**config.mk**
```make
export PLATFORM = asap7
export DESIGN_NAME = key_step_ctrl
export DESIGN_NICKNAME = d
export VERILOG_FILES = /design/src/rtl/enigma_pkg.sv /design/src/rtl/key_debounce.sv /design/src/rtl/key_step_ctrl.sv
export SDC_FILE = /design/constraint.sdc
export NUM_CORES = 1
export LEC_CHECK = 0
export BUFFER_PORTS_ARGS = -buffer_cell BUFx2_ASAP7_75t_R
export CORE_UTILIZATION = 50
export CORNER = TC
export CTS_BUF_LIST = BUFx16f_ASAP7_75t_R
export DETAILED_ROUTE_END_ITERATION = 6
export PLACE_DENSITY = 0.76
export SETUP_SLACK_MARGIN = 20.0
export SYNTH_ARGS = -nofsm -noshare
export SYNTH_HDL_FRONTEND = slang
export SYNTH_SLANG_ARGS = --single-unit
```
**constraint.sdc**
```tcl
# times in ps, capacitances in fF
create_clock -name i_clk -period 440 [get_ports i_clk]
set_clock_uncertainty 5 [all_clocks]
set_input_delay 66 -clock i_clk [delete_from_list [all_inputs] [get_ports i_clk]]
set_output_delay 66 -clock i_clk [all_outputs]
set_load 10 [all_outputs]
```
**src/rtl/enigma_pkg.sv**
```systemverilog
// Shared types and constants for the rotor-position front end.
// FSM encodings, letter range and load-select encodings.
package enigma_pkg;

  localparam int LETTER_W = 5;
  localparam logic [LETTER_W-1:0] LETTER_MAX = 5'd25;

  localparam logic [1:0] SEL_CLR = 2'd0;
  localparam logic [1:0] SEL_R1  = 2'd1;
  localparam logic [1:0] SEL_R2  = 2'd2;
  localparam logic [1:0] SEL_R3  = 2'd3;

  localparam logic [2:0] ST_IDLE         = 3'd0;
  localparam logic [2:0] ST_STEP_OUT     = 3'd1;
  localparam logic [2:0] ST_SETTLE       = 3'd2;
  localparam logic [2:0] ST_ISSUE        = 3'd3;
  localparam logic [2:0] ST_LOAD_OUT     = 3'd4;
  localparam logic [2:0] ST_WAIT_RELEASE = 3'd5;

  typedef enum logic [2:0] {
    S_IDLE         = ST_IDLE,
    S_STEP_OUT     = ST_STEP_OUT,
    S_SETTLE       = ST_SETTLE,
    S_ISSUE        = ST_ISSUE,
    S_LOAD_OUT     = ST_LOAD_OUT,
    S_WAIT_RELEASE = ST_WAIT_RELEASE
  } key_state_t;

  function automatic logic is_letter(input logic [LETTER_W-1:0] code);
    return (code <= LETTER_MAX);
  endfunction

endpackage

```
**src/rtl/key_debounce.sv**
```systemverilog
// Two-flop synchroniser plus consecutive-cycle debouncer with a rising-edge pulse.
// The edge pulse is suppressed until the input has been seen low once after reset.
module key_debounce #(
  parameter int CYCLES = 500000
) (
  input  logic i_clk,
  input  logic i_rst,
  input  logic i_raw,
  output logic o_level,
  output logic o_rise
);

  localparam int CW = (CYCLES < 1) ? 1 : $clog2(CYCLES + 1);
  localparam logic [CW-1:0] C_LAST = (CYCLES < 1) ? '0 : CW'(CYCLES - 1);

  logic          r_sync1;
  logic          r_sync2;
  logic [CW-1:0] r_cnt;
  logic          r_level;
  logic          r_rise;
  logic [1:0]    r_flush;
  logic          r_armed;

  always_ff @(posedge i_clk or posedge i_rst) begin
    if (i_rst) begin
      r_sync1 <= 1'b0;
      r_sync2 <= 1'b0;
      r_cnt   <= '0;
      r_level <= 1'b0;
      r_rise  <= 1'b0;
      r_flush <= 2'd0;
      r_armed <= 1'b0;
    end else begin
      r_sync1 <= i_raw;
      r_sync2 <= r_sync1;
      r_rise  <= 1'b0;
      if (r_sync2 != r_level) begin
        // Terminal compare stops the count before it can ever wrap.
        if (r_cnt >= C_LAST) begin
          r_level <= r_sync2;
          r_rise  <= r_sync2;
          r_cnt   <= '0;
        end else begin
          r_cnt <= r_cnt + 1'b1;
        end
      end else begin
        r_cnt <= '0;
      end
      // Wait for the synchroniser to hold real samples before trusting a "released" level.
      if (r_flush != 2'd2) begin
        r_flush <= r_flush + 2'd1;
      end else if (!r_sync2) begin
        r_armed <= 1'b1;
      end
    end
  end

  assign o_level = r_level;
  assign o_rise  = r_rise & r_armed;

endmodule

```
**src/rtl/key_step_ctrl.sv**
```systemverilog
// Letter-key / load-button front end: debounces inputs, issues STEP, settles,
// then presents the letter; setup-mode presses and the load button drive LD/SEL/RNOTCH.
module key_step_ctrl
  import enigma_pkg::*;
#(
  parameter int DEBOUNCE_CYCLES = 500000,
  parameter int SETTLE_CYCLES   = 2
) (
  input  logic                i_clk,
  input  logic                i_rst,
  input  logic                i_key_valid,
  input  logic [LETTER_W-1:0] i_key_code,
  input  logic                i_mode,
  input  logic [1:0]          i_set_sel,
  input  logic                i_ld_btn,
  output logic                o_step,
  output logic                o_ld,
  output logic [1:0]          o_sel,
  output logic [LETTER_W-1:0] o_rnotch,
  output logic [LETTER_W-1:0] o_letter,
  output logic                o_letter_valid,
  output logic                o_busy,
  output logic                o_err
);

  localparam int SW = (SETTLE_CYCLES < 2) ? 1 : $clog2(SETTLE_CYCLES + 1);
  localparam logic [SW-1:0] SETTLE_LAST = (SETTLE_CYCLES < 1) ? '0 : SW'(SETTLE_CYCLES - 1);

  logic w_key_level;
  logic w_key_rise;
  logic w_ld_level;
  logic w_ld_rise;

  key_state_t          r_state;
  logic [SW-1:0]       r_settle_cnt;
  logic                r_step;
  logic                r_ld;
  logic [1:0]          r_sel;
  logic [LETTER_W-1:0] r_rnotch;
  logic [LETTER_W-1:0] r_letter;
  logic                r_letter_valid;
  logic                r_err;

  key_debounce #(.CYCLES(DEBOUNCE_CYCLES)) u_key_db (
    .i_clk   (i_clk),
    .i_rst   (i_rst),
    .i_raw   (i_key_valid),
    .o_level (w_key_level),
    .o_rise  (w_key_rise)
  );

  key_debounce #(.CYCLES(DEBOUNCE_CYCLES)) u_ld_db (
    .i_clk   (i_clk),
    .i_rst   (i_rst),
    .i_raw   (i_ld_btn),
    .o_level (w_ld_level),
    .o_rise  (w_ld_rise)
  );

  always_ff @(posedge i_clk or posedge i_rst) begin
    if (i_rst) begin
      r_state        <= S_WAIT_RELEASE;
      r_settle_cnt   <= '0;
      r_step         <= 1'b0;
      r_ld           <= 1'b0;
      r_sel          <= SEL_CLR;
      r_rnotch       <= '0;
      r_letter       <= '0;
      r_letter_valid <= 1'b0;
      r_err          <= 1'b0;
    end else begin
      r_step         <= 1'b0;
      r_ld           <= 1'b0;
      r_letter_valid <= 1'b0;
      case (r_state)
        S_IDLE: begin
          // A key edge takes priority; a coincident load edge is dropped.
          if (w_key_rise) begin
            if (!is_letter(i_key_code)) begin
              r_err   <= 1'b1;
              r_state <= S_WAIT_RELEASE;
            end else if (!i_mode) begin
              r_letter <= i_key_code;
              r_err    <= 1'b0;
              r_step   <= 1'b1;
              r_state  <= S_STEP_OUT;
            end else begin
              r_rnotch <= i_key_code;
              r_err    <= 1'b0;
              r_state  <= S_WAIT_RELEASE;
            end
          end else if (w_ld_rise) begin
            r_sel   <= i_set_sel;
            r_ld    <= 1'b1;
            r_state <= S_LOAD_OUT;
          end
        end
        S_STEP_OUT: begin
          r_settle_cnt <= '0;
          r_state      <= S_SETTLE;
        end
        S_SETTLE: begin
          if (r_settle_cnt >= SETTLE_LAST) begin
            r_letter_valid <= 1'b1;
            r_state        <= S_ISSUE;
          end else begin
            r_settle_cnt <= r_settle_cnt + 1'b1;
          end
        end
        S_ISSUE: begin
          r_state <= S_WAIT_RELEASE;
        end
        S_LOAD_OUT: begin
          r_state <= S_WAIT_RELEASE;
        end
        S_WAIT_RELEASE: begin
          if (!w_key_level && !w_ld_level) begin
            r_state <= S_IDLE;
          end
        end
        default: begin
          r_state <= S_WAIT_RELEASE;
        end
      endcase
    end
  end

  assign o_step         = r_step;
  assign o_ld           = r_ld;
  assign o_sel          = r_sel;
  assign o_rnotch       = r_rnotch;
  assign o_letter       = r_letter;
  assign o_letter_valid = r_letter_valid;
  assign o_err          = r_err;
  assign o_busy         = (r_state != S_IDLE);

endmodule

```
### After elaboration in Yosys (flattened, before gate mapping)

Index checks and enable logic that the tools add are counted.

* shifts and indexed selects: 0
* eq/ne operators: 11
* reductions and logical operators: 16
* div/mod/pow operators: 0
* $mul: 0
* $add $sub $neg: 5
* order comparisons: 4
* mux-type cells: 27
* bitwise logic cells: 8

Operators by type and width (number)
* 2-to-1 mux 19 bit: 4
* adder 19 x 1 -> 19 bit (second input constant): 2
* greater-or-equal comparator 19 bit (second input constant): 2
* 2-to-1 mux 3 bit: 6
* 2-to-1 mux 1 bit: 14
* one-hot mux 3 bit (4 select lines): 1
* AND reduction 2 bit: 6
* inequality test 2 bit (second input constant): 5
* AND reduction 4 bit: 2
* adder 2 x 1 -> 2 bit (second input constant): 3
* inverter 1 bit: 6
* AND reduction 3 bit: 2
* <= comparator 5 bit (second input constant): 1
* one-hot mux 2 bit (2 select lines): 1
* == test 3 x 1 -> 1 bit (second input constant): 1
* == test 3 x 2 -> 1 bit (second input constant): 1
* == test 3 bit (second input constant): 1
* logical NOT 3 bit: 1
* inequality test 3 x 1 -> 1 bit (second input constant): 1
* nonzero test 3 bit: 1
* AND 1 bit: 2
* greater-or-equal comparator 2 x 1 -> 1 bit (second input constant): 1
* logical NOT 1 bit: 2
* 2-to-1 mux 2 bit: 1
* 3 further kinds: 4

* register bits: 73
* bits in latches: 0
* memory bits (read-only): 0
* memories kept: 0
* output and inout port bits: 17
* logic and storage cells: 94
* RAM bits: 0

### Longest topological paths before layout

Gate-level depths: netlist (run 1).

* word-level depth: 4
* mapped depth: 7

### Modules after synthesis

From an unflattened synthesis (run 1), not the netlist that was laid out.

* cell total of the unflattened synthesis: 340
* area total of the unflattened synthesis: 53.290 um^2

By module, submodules not included
* key_debounce: area each 19.231 um^2, cells an instance 118, seq. area each 9.856 um^2, times used 2
* key_step_ctrl: area each 14.828 um^2, cells an instance 104, seq. area each 7.961 um^2, times used 1

### Least setup slack after synthesis (run 1)

No wires, ideal clock.

* path type: register to register
* start point: reg u_ld_db.r_cnt[0]
* end point: reg u_ld_db.r_cnt[18]
* setup time: 28.5 ps
* cell stages (with the launch flop): 7
* setup slack: 144.9 ps
* data arrival time: 261.5 ps
* data required time: 406.5 ps
* cell sequence: DFFASRHQNx1 > OR5x1 > BUFx6f > OR3x1 > BUFx6f > OR5x1 > AOI221x1

* word-level cells in the longest chain between the ends: 3
* elaborated cells between the ends (all ways): 4

RTL lines
* start: declaration: RTL line key_debounce.sv:18 `logic [CW-1:0] r_cnt;`
* start signal: assignment: RTL line key_debounce.sv:44 `r_cnt <= r_cnt + 1'b1;`
* adder 19 x 1 -> 19 bit / greater-or-equal comparator 19 bit (equally long branches): RTL line key_debounce.sv:44, key_debounce.sv:39
* 2-to-1 mux 19 bit *: RTL line key_debounce.sv:39 `if (r_cnt >= C_LAST) begin`
* 2-to-1 mux 19 bit *: RTL line key_debounce.sv:37 `if (r_sync2 != r_level) begin`

Every way passes the cells marked *; elsewhere a longest branch is shown, timed or not.
A chain may end at the register's enable or synchronous reset.

### Worst setup path after layout (run 1)

* start point: reg u_key_db.r_cnt[0]
* end point: reg u_key_db.r_cnt[18]

* word-level cells in the longest chain between the ends: 3
* elaborated cells between the ends (all ways): 4

RTL lines (RTL line)
* start: declaration: key_debounce.sv:18
* start signal: assignment: key_debounce.sv:44
* adder 19 x 1 -> 19 bit / greater-or-equal comparator 19 bit (equally long branches): key_debounce.sv:44, key_debounce.sv:39
* 2-to-1 mux 19 bit *: key_debounce.sv:39
* 2-to-1 mux 19 bit *: key_debounce.sv:37

Marks and branches as above.

==> results of run 1 <==
## cell families after synthesis
| logic type | count (synthesis) | share of synthesized area |
|---|---|---|
| other cells | 1 | 0.0008188 |
| xor+xnor | 12 | 0.03603 |
| buf+inv | 54 | 0.05950 |
| simple gates | 148 | 0.2642 |
| compound gates | 54 | 0.1215 |
| flops | 73 | 0.5180 |
## worst paths after layout
path	start	endpoint	slack, ps	depth (start not counted)
worst min register to register	u_ld_db.r_sync1	u_ld_db.r_sync2	42	1
worst min-delay path	i_ld_btn	u_ld_db.r_sync1	15	1
worst max register to register	u_key_db.r_cnt[0]	u_key_db.r_cnt[18]	87	4
worst max-delay path	u_key_db.r_cnt[0]	u_key_db.r_cnt[18]	87	4
max in group asynchronous	i_rst	o_letter[4]	275	3
min in group asynchronous	i_rst	u_ld_db.r_cnt[7]	51	2
## layer usage
metal | up-vias | GRT usage | share of wire
M7 | - | 0 | 0
M6 | 0 | 0 | 0
M5 | 0 | 0.01968 | 0.019
M2 | 1959 | 0.1620 | 0.40
M1 | 1314 | - | -
M3 | 159 | 0.1440 | 0.51
M4 | 20 | 0.02486 | 0.074
## cell usage after synthesis (all sizes together), types with 6 or more instances
cell type and count:
OA21 15, BUF 17, INV 37, AND4 30, OR2 10, AND2 6, NAND2 26, NOR2 8
OAI21 19, AO21 7, OR4 18, AND3 22, DFFASRHQN 73, XOR2 10, OR3 19
## critical path: stages (launching register included)
cell and delay, ps:
DFFASRHQNx1 75, OR5x1 78, AND4x2 41, OR3x1 74, OA211x2 69
## stage by stage
step / hold WS, ps / std cells / worst slack [ps]
2_1_floorplan: 41.63 / 414 / 88.07
3_3_place_gp: 42.50 / 501 / 96.19
3_5_place_dp: 42.45 / 501 / 93.65
4_1_cts: 14.83 / 517 / 89.56
5_1_grt: 11.50 / 517 / 77.25
6_report: 14.88 / 517 / 86.72
## sequential cells by signal (all words and copies together), names as in the netlist
register,count
u_key_db.r_rise,1
o_ld,1
u_ld_db.o_level,1
o_err,1
u_ld_db.r_rise,1
r_state,3
o_rnotch,5
u_ld_db.r_sync1,1
u_key_db.r_cnt,19
r_settle_cnt,2
u_key_db.r_flush,2
o_letter_valid,1
o_step,1
u_ld_db.r_cnt,19
o_letter,5
u_key_db.o_level,1
u_key_db.r_armed,1
u_ld_db.r_sync2,1
u_ld_db.r_armed,1
o_sel,2
u_ld_db.r_flush,2
u_key_db.r_sync2,1
u_key_db.r_sync1,1
## power by group through the flow
| stage | clock network, µW | registers (µW) | logic (µW) |
|---|---|---|---|
| 2_1_floorplan | 0 | 132 | 22.3 |
| 3_3_place_gp | 0 | 132 | 27.8 |
| 3_5_place_dp | 0 | 133 | 28.0 |
| 4_1_cts | 233 | 130 | 28.0 |
| 5_1_grt | 241 | 130 | 29.7 |
| 6_report | 231 | 130 | 28.1 |
## area by class of cell
cell class	count	share of cell area
tie cells	73	0.05087
flip-flops and latches	73	0.4409
clock inverters	7	0.007433
repair buffers	30	0.03531
inverters	37	0.02625
well taps	74	0.03438
multi-input cells	214	0.3589
clock buffers	9	0.04599
==> metrics.cfg, run 1 <==
[detailed_routing]
wl_m4_um = 63
wl_m2_um = 335
wl_per_cell_um = 1.636
wl_um = 846
route.m3.wl_um = 431
vias = 3452
ant_nets = 0
drcViolationCount = 0
vias_per_cell = 6.677
first_pass_iters = 3
first_iter_violations = 133

[grt]
grt_start_max_net_pins = 40
grt_pass1_vias = 3205
grt_pass1_wl_um = 1439
grt_use_total = 0.07134
grt_overflow = 0

[sta]
final.setup.tns_ps = 0
fin_crit_sh = 0.8029
slew_violations = 0
hold_viol = 0
max_freq_mhz = 2831
slew-limit-headroom = 0.4580
rsz0062_at_grt = false
finalCriticalPeriod_ps = 353.3
setup_viol = 0
worst_pin_slew_ps = 173.4

[worst_hold_path]
min_path_type = input port to register

[clocking]
htree_levels = 3
cts_buffers = 9
cts_resized = 0
root_buffer = BUFx16f
cts_tree = done
insertion_delay_ps = 48
cts_setup_buffers = 0
cts_sinks = 73
max-clock-path-buffers = 2
clk_pin_slew_ps = 12
cts_hold_buf = 0

[placed_design]
gp_congestion = 0.5233
dpl_cell_area_um2 = 59.41
dpl.hpwl_um = 591.1
io_buffers = 28

[power]
p_sw_frac = 0.2804
power_frac_clock = 0.593
fin_total_pwr_uw = 389.2
p_seq_frac = 0.335
p_switching_uw = 109.1
p_int_uw = 280.0
p_leak_uw = 0.04420
combinationalPowerShare = 0.072
vdd_drop_max_mv = 2.892
powerDensity_nw_per_um2 = 6201

[final_layout]
num-nets-final = 450
seq_area_um2 = 27.67
stdcell_area_um2 = 62.77
fillers = 503
multiInputGateArea_um2 = 22.53
final_cell_mix = DFFASRHQNx1 (73), TIEHIx1 (73), INVx1 (35), AND4x1 (28), BUFx2 (28)
area_delta_synth_final_pct = 17.49
final_util = 0.6124
diodes = 0
layout-drive-gt1-share = 0.2257

[run]
cap_violations = 0

[die]
initial_core_util = 0.5212
design.die.area_um2 = 152.2
die_y_um = 12.34
design.core.area_um2 = 102.5
io_pins = 29
fp.dieW_um = 12.34
rows = 37

[logic_synthesis]
synth_top_area_cell = DFFASRHQNx1
netlist_area_um2 = 53.42
syn_inst = 342
async_flop_share = 1.000
ys_top_cells_by_area = DFFASRHQNx1 (52%), AND4x1 (5.3%), NAND2x1 (4.3%)
yosysSeqAreaShare = 0.5180
ys_seq_elements = 73
dominantRegCellSynth = DFFASRHQNx1
synth_top_area_share = 0.5180
ys_warn_count = 1
synth.distinct_cells = 30
syn_area_per_cell_um2 = 0.1562

[worst_setup_path]
crit_type = register to register
crit_arrival_ps = 387
crit_path_start_kind = register
worstPathMaxFanout = 19
crit_path_end_kind = register
required_ps = 474

[run_status]
outcome = completed

(Power assumes the default switching activity.)
==> run 2: changes to the inputs <==
--- a/config.mk
+++ b/config.mk
@@ -10,7 +10,7 @@
 export CORNER = TC
 export CTS_BUF_LIST = BUFx16f_ASAP7_75t_R
 export DETAILED_ROUTE_END_ITERATION = 6
-export PLACE_DENSITY = 0.76
+export PLACE_DENSITY = 0.79
 export SETUP_SLACK_MARGIN = 20.0
 export SYNTH_ARGS = -nofsm -noshare
 export SYNTH_HDL_FRONTEND = slang
==> constraint.sdc (replaced) <==
# times in ps, capacitances in fF
create_clock -name i_clk -period 320 [get_ports i_clk]
set_clock_uncertainty 5 [all_clocks]
set_input_delay 48 -clock i_clk [delete_from_list [all_inputs] [get_ports i_clk]]
set_output_delay 48 -clock i_clk [all_outputs]
set_load 10 [all_outputs]
==> metrics.cfg, run 2 (synthesized netlist as in run 1, its figures left out) <==
[worst_setup_path]
required_ps = 355
startpoint = u_key_db.r_cnt[3]
reg2reg_slack_ps = 31
r2r-start = u_key_db.r_cnt[3]
crit_path_end_kind = register
worstPathMaxFanout = 8
slowest_delay_ps = 75
crit_path_start_kind = register
crit_type = register to register
regToRegEndpoint = u_key_db.r_cnt[16]
crit_arrival_ps = 324
crit_slowest_cell = OR5x2
cp_cell_sequence = OR5x2 -> OR3x1 -> OR5x1 -> AND4x1
r2r_cells = 4

[die]
design.core.area_um2 = 102.5
design.die.area_um2 = 152.2
initial_core_util = 0.5212
rows = 37
die_y_um = 12.34
fp.dieW_um = 12.34
io_pins = 29

[placed_design]
dpl.hpwl_um = 614.7
io_buffers = 28
gp_congestion = 0.5162
dpl_cell_area_um2 = 60.55

[sta]
whs_ps = 16.15
finalCriticalPeriod_ps = 288.7
setup_viol = 0
slew-limit-headroom = 0.6128
slew_violations = 0
final.setup.tns_ps = 0
rsz0062_at_grt = false
hold_viol = 0
worst_pin_slew_ps = 123.9
max_freq_mhz = 3463
fin_crit_sh = 0.9023

[final_layout]
multiInputGateArea_um2 = 22.54
stdcell_area_um2 = 64.04
fillers = 500
area_delta_synth_final_pct = 19.87
reg_top3 = u_key_db.r_cnt (19), u_ld_db.r_cnt (19)
num-nets-final = 465
final_cell_mix = DFFASRHQNx1 (73), TIEHIx1 (73), INVx1 (35), BUFx2 (30), AND4x1 (28)
diodes = 0
seq_area_um2 = 27.67
layout-drive-gt1-share = 0.2516

[clocking]
cts_tree = done
cts_sinks = 73
root_buffer = BUFx16f
max-clock-path-buffers = 2
cts_buffers = 9
htree_levels = 3
cts_setup_buffers = 0
insertion_delay_ps = 47
clk_pin_slew_ps = 11

[worst_hold_path]
min_to = u_key_db.r_sync1
min_path_type = input port to register
min_path_cells = 2
min_from = i_key_valid

[grt]
grt_use_total = 0.07544
grt_pass1_vias = 3392
grt_start_max_net_pins = 33
grt_overflow = 0
grt_pass1_wl_um = 1508

[detailed_routing]
wl_m2_um = 331
wl_um = 874
vias = 3526
vias_per_cell = 6.640
wl_per_cell_um = 1.646
route.m3.wl_um = 448
drcViolationCount = 0
wl_m4_um = 70
first_iter_violations = 67
maxUsedRoutingLayer = M5
first_pass_iters = 4
ant_nets = 0

[run]
cap_violations = 0

[power]
powerDensity_nw_per_um2 = 8365
p_leak_uw = 0.04674
vdd_drop_max_mv = 4.204
fin_total_pwr_uw = 535.6

[run_status]
outcome = completed

run 2: critical path, delay by kind of cell, from the launching register on:
family / cells / cell delay (ps)
AND/OR/NAND/NOR: 4 / 205
flip-flops: 1 / 69
run 2: timing repair:
action	4_1_cts	5_1_grt
gates resized for setup	0	1
hold buffers	2	0
hold endpoints to repair	2	0
setup endpoints to repair	0	7
run 2: through the flow:
| stage | setup WS [ps] | util | cells |
|---|---|---|---|
| after floorplan | 24.95 | - | 414 |
| after global placement | 37.49 | 0.5908 | 514 |
| after detailed placement | 28.56 | 0.5908 | 514 |
| after CTS | 27.73 | 0.6246 | 531 |
| after global routing | 24.65 | 0.6248 | 531 |
| final | 31.26 | 0.6248 | 531 |
run 2: how the worst max path moves through the flow:
stage	endpoint	slack [ps]	cells past startpoint
floorplan	u_ld_db.r_cnt[18]	25	6
global placement	u_key_db.r_cnt[4]	37	5
CTS	u_key_db.r_cnt[17]	28	5
detailed placement	u_key_db.r_cnt[17]	29	5
finish	u_key_db.r_cnt[16]	31	4
global route	u_key_db.r_cnt[11]	25	4
run 2: cell type report:
type,count,area share
sequential,73,0.4321
clock buffer,9,0.04508
multi-input combinational,214,0.3520
tie,73,0.04986
timing repair buffer,45,0.05464
clock inverter,6,0.006831
tap,74,0.03370
inverter,37,0.02573
run 2: power by group:
part / switching [µW] / internal (µW) / leakage (µW)
Combinational: 28.5 / 13.1 / 0.0304
Clock: 117 / 199 / 0.00506
Sequential: 3.75 / 175 / 0.0113
Total: 149 / 387 / 0.0467
run 2: layer usage:
layer / vias up / GRT usage
M5: 0 / 0.02788
M4: 21 / 0.01904
M3: 174 / 0.1527
M2: 1988 / 0.1711
M7: - / 0
M1: 1343 / -
M6: 0 / 0
==> run 3: changes to the inputs <==
--- a/config.mk
+++ b/config.mk
@@ -8,7 +8,7 @@
 export BUFFER_PORTS_ARGS = -buffer_cell BUFx2_ASAP7_75t_R
 export CORE_UTILIZATION = 50
 export CORNER = TC
-export CTS_BUF_LIST = BUFx16f_ASAP7_75t_R
+export CTS_BUF_LIST = BUFx2_ASAP7_75t_R
 export DETAILED_ROUTE_END_ITERATION = 6
 export PLACE_DENSITY = 0.79
 export SETUP_SLACK_MARGIN = 20.0
==> metrics.cfg, run 3 (synthesized netlist as in run 1, its figures left out) <==
[run_status]
outcome = completed

[clocking]
htree_levels = 3
clk_pin_slew_ps = 39
cts_sinks = 73
insertion_delay_ps = 66
cts_tree = done
max-clock-path-buffers = 2
cts_buffers = 9
root_buffer = BUFx2

[sta]
max_freq_mhz = 3422
slew-limit-headroom = 0.6063
worst_pin_slew_ps = 126.0
slew_violations = 0
rsz0062_at_grt = false
hold_viol = 0
final.setup.tns_ps = 0
finalCriticalPeriod_ps = 292.3
setup_viol = 0
fin_crit_sh = 0.9133

[power]
fin_total_pwr_uw = 348.7
vdd_drop_max_mv = 3.371
p_leak_uw = 0.04351
powerDensity_nw_per_um2 = 5581

[grt]
grt_pass1_vias = 3393
grt_overflow = 0
grt_start_max_net_pins = 33
grt_pass1_wl_um = 1492
grt_use_total = 0.07418

[final_layout]
layout-drive-gt1-share = 0.2661
final_cell_mix = DFFASRHQNx1 (73), TIEHIx1 (73), BUFx2 (47), INVx1 (35), AND4x1 (28)
num-nets-final = 474
area_delta_synth_final_pct = 16.95
diodes = 0
reg_top3 = u_key_db.r_cnt (19), u_ld_db.r_cnt (19)
fillers = 508

[worst_setup_path]
critical_path_buf_inv_count = 1
crit_slowest_cell = DFFASRHQNx1
cp_top_family = simple AND/OR/NAND/NOR gates
cp_cell_sequence = OR5x1 -> OR3x1 -> BUFx3 -> OAI21x1 -> AND4x1
worstPathMaxFanout = 6
crit_type = register to register
crit_arrival_ps = 333
crit_path_end_kind = register
required_ps = 361
crit_path_start_kind = register
slowest_delay_ps = 76

[worst_hold_path]
min_path_type = input port to asynchronous set/reset pin

[detailed_routing]
wl_m4_um = 78
route.m3.wl_um = 447
wl_per_cell_um = 1.602
vias_per_cell = 6.565
wl_um = 865
drcViolationCount = 0
ant_nets = 0
vias = 3545
first_pass_iters = 2
wl_m2_um = 322
first_iter_violations = 104

[die]
design.core.area_um2 = 102.5
die_y_um = 12.34
fp.dieW_um = 12.34
design.die.area_um2 = 152.2
initial_core_util = 0.5212
rows = 37
io_pins = 29

[run]
cap_violations = 0

[placed_design]
gp_congestion = 0.5162
io_buffers = 28
dpl.hpwl_um = 614.7

## run 3: final cells by class
type	count	area, µm²	share of cell area
inverters	37	1.648	0.02637
clock inverters	6	0.4374	0.007001
repair buffers	54	4.170	0.06674
well taps	74	2.158	0.03454
flip-flops and latches	73	27.67	0.4429
multi-input cells	214	22.54	0.3608
tie cells	73	3.193	0.05111
clock buffers	9	0.6561	0.01050
## run 3: what timing repair did
action                                  4_1_cts  5_1_grt
pin swaps                                     0        0
setup buffers                                 1        0
hold endpoints to repair                     30        0
hold buffers                                 10        0
resized for setup                             0        1
endpoints found under the setup margin        1       12
## run 3: stage by stage
stage	util	setup slack, ps	hold slack, ps	cells	instance area [µm²]
floorplan	-	24.95	32.62	414	56.59
global placement	0.5908	37.49	42.00	514	60.55
detailed placement	0.5908	28.56	42.29	514	60.55
CTS	0.6094	23.67	4.982	540	62.46
global route	0.6095	21.06	1.248	540	62.48
finish	0.6095	27.74	7.657	540	62.48
## run 3: power by group
part           leakage [µW]  switching (µW)  total, µW  internal, µW
registers            0.0113            3.74        175           171
clock network       0.00107            95.0        130          35.4
logic                0.0311            28.8       43.2          14.3
## run 3: layer usage
metal	part of all wire	global-route usage
M7	0	0
M3	0.52	0.1527
M4	0.090	0.02195
M2	0.37	0.1666
M6	0	0
M5	0.018	0.02242
## run 3: final timing paths
path	start	endpoint	slack, ps	cells after the start
max in group asynchronous	i_rst	u_key_db.r_cnt[16]	193	4
setup / recovery	u_ld_db.r_cnt[3]	u_ld_db.r_cnt[14]	28	5
setup reg to reg	u_ld_db.r_cnt[3]	u_ld_db.r_cnt[14]	28	5
hold reg to reg	u_key_db.r_sync1	u_key_db.r_sync2	40	1
hold / removal	i_rst	o_sel[0]	8	3
min in group i_clk	i_ld_btn	u_ld_db.r_sync1	8	3
## run 3: tightest hold or removal path: stages
cell and delay, ps:
BUFx2 15, BUFx2 18, INVx2 40
